## src/rtl/engine_arbiter.sv

```systemverilog
// engine_arbiter: round-robin sharing of one computation engine among N
// requesters, with start/done sequencing and a BUSY-state watchdog.
module engine_arbiter #(
   parameter int N   = 4,
   parameter int DW  = 8,
   parameter int RW  = 16,
   parameter int TMO = 64
) (
   input  logic            clk,
   input  logic            rst,
   input  logic [N-1:0]    req,
   input  logic [N*DW-1:0] opnd,
   output logic [N-1:0]    gnt,
   output logic [N-1:0]    ack,
   output logic [RW-1:0]   res,
   output logic            err,
   output logic            busy,
   output logic            engStart,
   output logic [DW-1:0]   engOpnd,
   input  logic            engDone,
   input  logic [RW-1:0]   engRes
);
   localparam int PW = (N > 1) ? $clog2(N) : 1;
   localparam int TW = (TMO > 1) ? $clog2(TMO) : 1;
   localparam logic [PW-1:0] LAST = PW'(N - 1);
   localparam logic [TW-1:0] TLIM = TW'(TMO - 1);
   localparam logic [PW:0]   NW   = (PW + 1)'(N);

   typedef enum logic [1:0] {IDLE, START, BUSY, RESP} state_t;

   state_t        state_q, state_d;
   logic [PW-1:0] ptr_q, ptr_d;
   logic [PW-1:0] sel_q, sel_d;
   logic [TW-1:0] timer_q, timer_d;
   logic [RW-1:0] res_q, res_d;
   logic          err_q, err_d;
   logic [DW-1:0] opnd_q, opnd_d;

   logic          hit;
   logic [PW-1:0] pick;
   logic [DW-1:0] pick_opnd;
   logic [N-1:0]  sel_oh;

   // Scan ptr, ptr+1, ... wrapping, and take the first active request.
   always_comb begin
      logic [PW:0] sum;
      logic [PW-1:0] cand;
      hit  = 1'b0;
      pick = '0;
      sum  = '0;
      cand = '0;
      for (int k = 0; k < N; k++) begin
         sum = {1'b0, ptr_q} + (PW + 1)'(k);
         if (sum >= NW) begin
            sum = sum - NW;
         end
         cand = sum[PW-1:0];
         if (!hit && req[cand]) begin
            hit  = 1'b1;
            pick = cand;
         end
      end
   end

   always_comb begin
      pick_opnd = '0;
      for (int i = 0; i < N; i++) begin
         if (pick == PW'(i)) begin
            pick_opnd = opnd[i*DW +: DW];
         end
      end
   end

   always_comb begin
      sel_oh = '0;
      for (int i = 0; i < N; i++) begin
         sel_oh[i] = (sel_q == PW'(i));
      end
   end

   always_comb begin
      state_d = state_q;
      ptr_d   = ptr_q;
      sel_d   = sel_q;
      timer_d = timer_q;
      res_d   = res_q;
      err_d   = err_q;
      opnd_d  = opnd_q;
      unique case (state_q)
         IDLE: begin
            if (hit) begin
               state_d = START;
               sel_d   = pick;
               opnd_d  = pick_opnd;
               timer_d = '0;
            end
         end
         START: begin
            state_d = BUSY;
         end
         BUSY: begin
            timer_d = timer_q + TW'(1);
            // A done arriving on the last allowed cycle still counts as success.
            if (engDone) begin
               res_d   = engRes;
               err_d   = 1'b0;
               state_d = RESP;
            end else if (timer_q == TLIM) begin
               res_d   = '0;
               err_d   = 1'b1;
               state_d = RESP;
            end
         end
         RESP: begin
            ptr_d   = (sel_q == LAST) ? '0 : sel_q + PW'(1);
            state_d = IDLE;
         end
      endcase
   end

   always_ff @(posedge clk) begin
      if (rst) begin
         state_q <= IDLE;
         ptr_q   <= '0;
         sel_q   <= '0;
         timer_q <= '0;
         res_q   <= '0;
         err_q   <= 1'b0;
         opnd_q  <= '0;
      end else begin
         state_q <= state_d;
         ptr_q   <= ptr_d;
         sel_q   <= sel_d;
         timer_q <= timer_d;
         res_q   <= res_d;
         err_q   <= err_d;
         opnd_q  <= opnd_d;
      end
   end

   assign gnt      = (state_q != IDLE) ? sel_oh : '0;
   assign ack      = (state_q == RESP) ? sel_oh : '0;
   assign busy     = (state_q != IDLE);
   assign engStart = (state_q == START);
   assign res      = res_q;
   assign err      = err_q;
   assign engOpnd  = opnd_q;

endmodule

```

## config.mk

```make
export PLATFORM = asap7
export DESIGN_NAME = engine_arbiter
export DESIGN_NICKNAME = d
export VERILOG_FILES = /design/src/rtl/engine_arbiter.sv
export SDC_FILE = /design/constraint.sdc
export NUM_CORES = 1
export LEC_CHECK = 0
export BUFFER_PORTS_ARGS = -buffer_cell BUFx2_ASAP7_75t_R
export CAP_MARGIN = 25
export CELL_PAD_IN_SITES_DETAIL_PLACEMENT = 1
export CELL_PAD_IN_SITES_GLOBAL_PLACEMENT = 1
export CORE_ASPECT_RATIO = 1.75
export CORE_MARGIN = 1.5
export CORE_UTILIZATION = 35
export CORNER = TC
export CTS_BUF_LIST = BUFx4_ASAP7_75t_R BUFx8_ASAP7_75t_R
export CTS_CLUSTER_DIAMETER = 25
export DETAILED_ROUTE_END_ITERATION = 12
export GPL_ROUTABILITY_DRIVEN = 0
export PLACE_DENSITY_LB_ADDON = 0.08
export SLEW_MARGIN = 20
export SYNTH_ARGS = -nofsm -noshare
export SYNTH_HDL_FRONTEND = slang
export SYNTH_SLANG_ARGS = --single-unit
```

## constraint.sdc

```tcl
# times in ps, capacitances in fF
create_clock -name clk -period 220 [get_ports clk]
set_input_delay 55 -clock clk [delete_from_list [all_inputs] [get_ports clk]]
set_output_delay 55 -clock clk [all_outputs]
set_load 5 [all_outputs]
```

== Word-level counts from Yosys, hierarchy flattened ==
Cells that the tools add are included.
Word-level totals
  register bits: 37
  output and inout bits: 35
  input port bits: 55
  logic and storage cells: 89
Operators by class
  add/sub/neg operators: 9
  reduce and logical (&&, ||, !) cells: 16
  magnitude comparators: 8
  eq/ne operators: 12
  multiplexer cells: 37
Operators by type and width (number)
  16-bit two-way mux: 2
  8-bit two-way mux: 4
  2-bit two-way mux: 12
  2-bit == test (second input constant): 6
  2-bit by 3-bit less-than comparator with 1-bit output (second input constant): 4
  6-bit case mux with 2 select lines: 1
  1-bit two-way mux: 10
  3-bit greater-or-equal comparator (second input constant): 3
  1-bit binary-select mux with 2-bit select: 4
  4-bit two-way mux: 2
  2-bit case mux with 4 select lines: 1
  2-bit AND reduction: 4
  2-bit by 1-bit subtractor with 2-bit output (second input constant): 4
  2-bit by 2-bit adder with 3-bit output (second input constant): 2
  6-bit by 1-bit adder with 6-bit output (second input constant): 1
  2-bit by 1-bit == test with 1-bit output (second input constant): 3
  6-bit == test (second input constant): 1
  2-bit zero test: 3
  6-bit two-way mux: 1
  2-bit nonzero test: 3
  2-bit by 1-bit adder with 3-bit output (second input constant): 1
  2-bit by 3-bit greater-or-equal comparator with 1-bit output (second input constant): 1
  1-bit logical AND: 3
  1-bit zero test: 3
  other kinds (3): 3

== Longest topological paths before layout ==
Gate-level depths: netlist of the first run.
  word-level depth: 19
  mapped depth: 7
  mapped depth without buffers: 5

== Least setup slack after synthesis of the first run ==
No wires, ideal clock.
  path kind: flip-flop to flip-flop
  from: register timer_q[3]
  to: register res_q[0] (netlist: res[0])
  data arrival time: 238.7 ps
  slack: -24.0 ps
  stages on the path, launching flop included: 7
  period minus slack after synthesis: 244.0 ps
  cell sequence: DFFHQNx1 -> OR5x1 -> NOR2x1 -> OAI21x1 -> BUFx6f -> AO32x1 -> AND2x4
Between the ends
  longest elaborated chain between the ends: 3
RTL lines
  start: declaration: line 34  | logic [TW-1:0] timer_q, timer_d;
  start signal: assignment: line 134  | timer_q <= timer_d;
  6-bit == test: line 108  | end else if (timer_q == TLIM) begin
  2-bit nonzero test (no source line)
  2-bit AND reduction (no source line)
  end signal: assignment: line 135  | res_q <= res_d;
  end: declaration: line 35  | logic [RW-1:0] res_q, res_d;
No other way between the ends.
A chain may end at the register's enable or synchronous reset.

== Final worst setup path of the first run ==
  from: register state_q[0]
  to: output port ack[3]
Between the ends
  longest elaborated chain between the ends: 2
RTL lines
  start: declaration: line 31  | state_t state_q, state_d;
  start signal: assignment: line 131  | state_q <= state_d;
  2-bit == test: line 142  | assign ack = (state_q == RESP) ? sel_oh : '0;
  4-bit two-way mux: line 142
  end: declaration: line 14  | output logic [N-1:0] ack,
No other way between the ends.

==> results.cfg, run 1 <==
[critical_path]
critical_path.cell_chain = OR2x2 > OR3x1 > INVx1 > BUFx3
worstPathArrival_ps = 223
cp_slowest_cell = DFFHQNx2
critPathLaunchType = flip-flop
crit_fanout = 4
critPathBufInv = 2
endpoint_kind = output pin
crit_required_ps = 165
critPathTopFamily = flip-flops
cpPeakStageDelay_ps = 73
crit_type = reg -> out

[clocking]
cts_tree = done
htree_levels = 2
cts-root-buf = BUFx4
cts_buffer_depth = 2
clk_pin_slew_ps = 23
cts_sinks = 37
cts_buffers = 5
clock_latency_ps = 56

[synthesis]
syn_area_um2 = 29.7
ys_ff_latch = 37
async_flop_share_pct = 0
avgSynthCellArea_um2 = 0.125
syn_nets = 293
synthFlopType = DFFHQNx1
synth.distinct_cells = 28
yosysWarnings = 1
netlist_instances = 238
synth_seq_area_share_pct = 36.3

[power_and_ir_drop]
cellPowerDensity_nw_per_um2 = 13900
peakVddDrop_v = 0.00243
totalPowerFinal_mw = 0.625
p_int_mw = 0.412
p_leak_nw = 44.7
comb_power_share_pct = 42.5
p_switching_mw = 0.213
p_clk_share_pct = 19.0
netSwitchingFraction_pct = 34.1
seqPwrFrac_pct = 38.4

[global_routing]
grt_max_degree = 31
grt_pass1_wl_um = 1350
grt_pass1_vias = 2845
gr-total-overflow = 0
grt_use_total_pct = 6.98

[detailed_routing]
dr.first_iter.drc_count = 67
wl_per_cell_um = 1.90
wl_um = 872
firstDrtPassIters = 7
vias = 2728
viasPerCell = 5.96
drcViolationCount = 0
antenna_left = 0

[final_layout]
final_util_pct = 54.8
syn_to_final_growth_pct = 51.7
drive_above_1_share_pct = 55.4
finalNonFillerCells = 458
fill_cells = 638
antenna_cells = 0
num-nets-final = 424

[placed_design]
io_buffer_count = 89
dp_cells = 430
dp_hpwl_um = 655

[timing]
setup_ws_ps = -58.2
finalHoldViolCount = 0
clock_skew_ps = 2.75
final_max_slew_viol_count = 0
rsz0062_at_grt = yes
hold_ws_ps = 29.3
period_minus_slack_ps = 278
slew_headroom_pct = 73.2
setup_viol = 45
fin_crit_sh_pct = 126
max_freq_ghz = 3.59
worstMarginPinSlew_ps = 85.9

[status]
status = finished with violations
violations = negative setup slack

[die]
rows = 44
dieArea_um2 = 151
io_pins = 90
die_w_um = 9.96
start_util_pct = 36.2
core_area_um2 = 82.1
die_y_um = 15.2

[worst_hold_path]
hold_path_class = in -> reg

[run]
drv_cap = 0
-- sequential cells by signal, summed over array words and instances, names as in the netlist --
register / cells
engOpnd: 8
err: 1
ptr_q: 2
res: 16
sel_q: 2
state_q: 2
timer_q: 6
-- metal layers --
metal	track usage, %	vias up	wire length, µm
M2	12.5	1424	300
M4	2.55	47	64
M3	15.5	144	462
M1	-	1113	-
M6	0	0	0
M5	3.07	0	44
M7	0	-	0
-- timing repair --
| action | 4_1_cts | 5_1_grt |
|---|---|---|
| hold buffers | 0 | 0 |
| gates resized for setup | 24 | 33 |
| setup buffers | 8 | 10 |
| gates cloned | 1 | 2 |
| pin swaps | 11 | 34 |
| setup endpoints to repair | 43 | 45 |
-- kinds of logic after synthesis --
family / synth area share (%)
simple gates: 19.4
buf+inv: 11.1
compound gates: 33.1
flops: 36.3
-- layout by cell type, fill, tap and decap left out, drive strengths merged --
cell / synthesis / final
AOI211: 1 / 1
OA21: 5 / 5
DFFHQN: 37 / 37
AND3: 8 / 8
AND5: 1 / 1
BUF: 19 / 147
NAND3: 1 / 1
AO32: 24 / 24
OA211: 13 / 13
OR3: 7 / 7
INV: 39 / 42
NAND2: 16 / 16
AO22: 1 / 1
AOI21: 6 / 6
OR5: 1 / 1
NOR2: 4 / 4
AO21: 17 / 17
AOI221: 1 / 1
AO221: 10 / 11
OAI21: 6 / 6
OR2: 2 / 2
OA22: 1 / 1
AND2: 18 / 18
-- power groups by stage --
stage | Combinational (mW) | Sequential, mW | Clock [mW]
2_1_floorplan | 0.150 | 0.242 | 0
3_3_place_gp | 0.211 | 0.248 | 0
3_5_place_dp | 0.211 | 0.248 | 0
4_1_cts | 0.231 | 0.239 | 0.120
5_1_grt | 0.277 | 0.241 | 0.127
6_report | 0.266 | 0.240 | 0.119
-- synthesized netlist by cell type, drive strengths merged, types with 2 or more instances --
master  instances  area, µm²
INV            39       1.71
DFFHQN         37       10.8
AO32           24       2.80
BUF            19       1.60
AND2           18       2.13
AO21           17       1.49
NAND2          16       1.40
OA211          13       1.52
AO221          10       1.46
AND3            8      0.700
OR3             7      0.612
AOI21           6      0.700
OAI21           6      0.700
OA21            5      0.510
NOR2            4      0.350
OR2             2      0.175
-- layout make-up --
cell class	instances	area [µm²]	area share (%)
flip-flops and latches	37	10.8	24.0
multi-input cells	144	16.5	36.6
well taps	88	2.57	5.70
inverters	39	1.76	3.92
clock buffers	5	0.510	1.13
repair buffers	142	12.7	28.1
clock inverters	3	0.204	0.453
-- worst min-delay path, delay by kind of cell --
family	cells	cell delay [ps]
buffers and inverters	2	38
AO/OA/AOI/OAI	1	10
-- worst paths after layout --
check | start | endpoint | slack [ps] | cells past startpoint
setup / recovery | state_q[0] | ack[3] | -58 | 4
hold / removal | rst | state_q[0] | 29 | 3
setup reg to reg | state_q[0] | sel_q[1] | -53 | 10
hold reg to reg | err | err | 59 | 1
-- through the flow --
step	TNS [ps]	cell area (µm²)	setup slack (ps)
2_1_floorplan	-310	29.7	-22.4
3_3_place_gp	-998	40.3	-41.0
3_5_place_dp	-1000	40.3	-43.0
4_1_cts	-872	42.8	-59.2
5_1_grt	-2464	45.0	-64.4
6_report	-2140	45.0	-58.2
No activity file was read; power rests on OpenSTA's default activity.
==> run 2: changes to the inputs <==
CORE_UTILIZATION = 25   (was 35)
==> run 2 against run 1 <==
Clock-buffer cell count is 2 higher. Flip-flop and latch count stayed put. Cell area increased by 1.1%. Worst setup slack gained 2.8 ps. Register-to-register slack better by 23 ps. The run still ends with negative setup slack unresolved. Power increased by 0.20%. Via count about the same. Clock skew rose by 0.51 ps. Sequential share of layout area fell by 0.33 points.
==> results.cfg, run 2 (synthesis results as in run 1) <==
[power_and_ir_drop]
p_switching_mw = 0.201
p_int_mw = 0.425
peakVddDrop_v = 0.00321
comb_power_share_pct = 41.1
p_clk_share_pct = 20.7
netSwitchingFraction_pct = 32.1
cellPowerDensity_nw_per_um2 = 13700
p_leak_nw = 45.0
seqPwrFrac_pct = 38.2

[run]
drv_cap = 0

[clocking]
cts_buffers = 5
cts_tree = done
cts_buffer_depth = 2
clk_pin_slew_ps = 23
cts_sinks = 37
clock_latency_ps = 55
htree_levels = 2
ctsHoldBuffers = 0
cts-root-buf = BUFx4

[worst_hold_path]
hold_path_class = in -> reg

[timing]
hold_ws_ps = 33.4
finalHoldViolCount = 0
final_max_slew_viol_count = 0
period_minus_slack_ps = 275
rsz0062_at_grt = yes
setup_ws_ps = -55.4
worstMarginPinSlew_ps = 67.8
fin_crit_sh_pct = 125
slew_headroom_pct = 78.8
clock_skew_ps = 3.26
setup_viol = 44
max_freq_ghz = 3.63

[detailed_routing]
wl_um = 923
antenna_left = 0
firstDrtPassIters = 3
viasPerCell = 5.71
drcViolationCount = 0
dr.first_iter.drc_count = 69
vias = 2729
wl_per_cell_um = 1.93

[final_layout]
fill_cells = 750
mostFrequentLayoutCells = BUFx2, BUFx3, DFFHQNx1, INVx1, AO32x1
antenna_cells = 0
final_util_pct = 39.5
largest_reg_flops = 16
drive_above_1_share_pct = 54.0
final_common_cell = BUFx2
num-nets-final = 429
syn_to_final_growth_pct = 53.3

[critical_path]
crit_type = reg -> out
crit_fanout = 5
critPathLaunchType = flip-flop
worstPathArrival_ps = 220
crit_required_ps = 165
endpoint_kind = output pin

[status]
violations = negative setup slack
status = finished with violations

[global_routing]
grt_pass1_vias = 2824
grt_use_total_pct = 5.76
grt_max_degree = 31
gr-total-overflow = 0
grt_pass1_wl_um = 1410

[placed_design]
io_buffer_count = 89
dp_hpwl_um = 692

[die]
core_area_um2 = 115
start_util_pct = 25.8
rows = 52
io_pins = 90
die_y_um = 17.4
die_w_um = 11.2
dieArea_um2 = 196
run 2: timing repair:
item,CTS,global route
setup endpoints to repair,37,47
gates resized for setup,26,20
pin swaps,18,13
setup buffers,11,13
cloned,4,1
run 2: per-layer routing:
metal	vias to the layer above	track usage, %	part of all wire, %	wire (µm)
M1	1122	-	-	-
M2	1428	9.75	33	308
M3	133	12.9	53	490
M4	46	2.57	7.8	72
M5	0	2.60	5.6	52
M6	0	0	0	0
M7	-	0	0	0
run 2: worst max-delay path: stages (launching register included):
cell,delay [ps]
DFFHQNx1,70
OR2x2,33
OR3x1,27
INVx1,11
BUFx3,24
run 2: worst paths after layout:
kind | from | endpoint | slack (ps) | depth (start not counted)
setup / recovery | state_q[0] | ack[3] | -55 | 4
hold / removal | rst | timer_q[1] | 33 | 3
setup reg to reg | state_q[1] | res[13] | -30 | 8
hold reg to reg | err | err | 59 | 1
run 2: area by class of cell:
type                    instances  area (µm²)  area share [%]
well taps                     104        3.03            6.66
inverters                      39        1.78            3.91
multi-input cells             144        16.2            35.6
repair buffers                147        12.9            28.4
clock buffers                   7       0.787            1.73
flip-flops and latches         37        10.8            23.7
run 2: through the flow:
stage / TNS [ps] / setup slack, ps / total power, mW / std cells / area, µm²
2_1_floorplan: -310 / -22.4 / 0.392 / 238 / 29.7
3_3_place_gp: -636 / -42.2 / 0.459 / 445 / 41.0
3_5_place_dp: -658 / -44.8 / 0.459 / 445 / 41.0
4_1_cts: -1131 / -57.9 / 0.611 / 467 / 44.1
5_1_grt: -1542 / -64.7 / 0.649 / 478 / 45.5
6_report: -1213 / -55.4 / 0.626 / 478 / 45.5
run 2: power groups by stage:
| stage | Sequential, mW | Combinational (mW) | Clock [mW] |
|---|---|---|---|
| after floorplan | 0.242 | 0.150 | 0 |
| after detailed placement | 0.248 | 0.211 | 0 |
| after CTS | 0.239 | 0.237 | 0.134 |
| after global placement | 0.248 | 0.211 | 0 |
| after global routing | 0.240 | 0.269 | 0.139 |
| final | 0.239 | 0.257 | 0.130 |
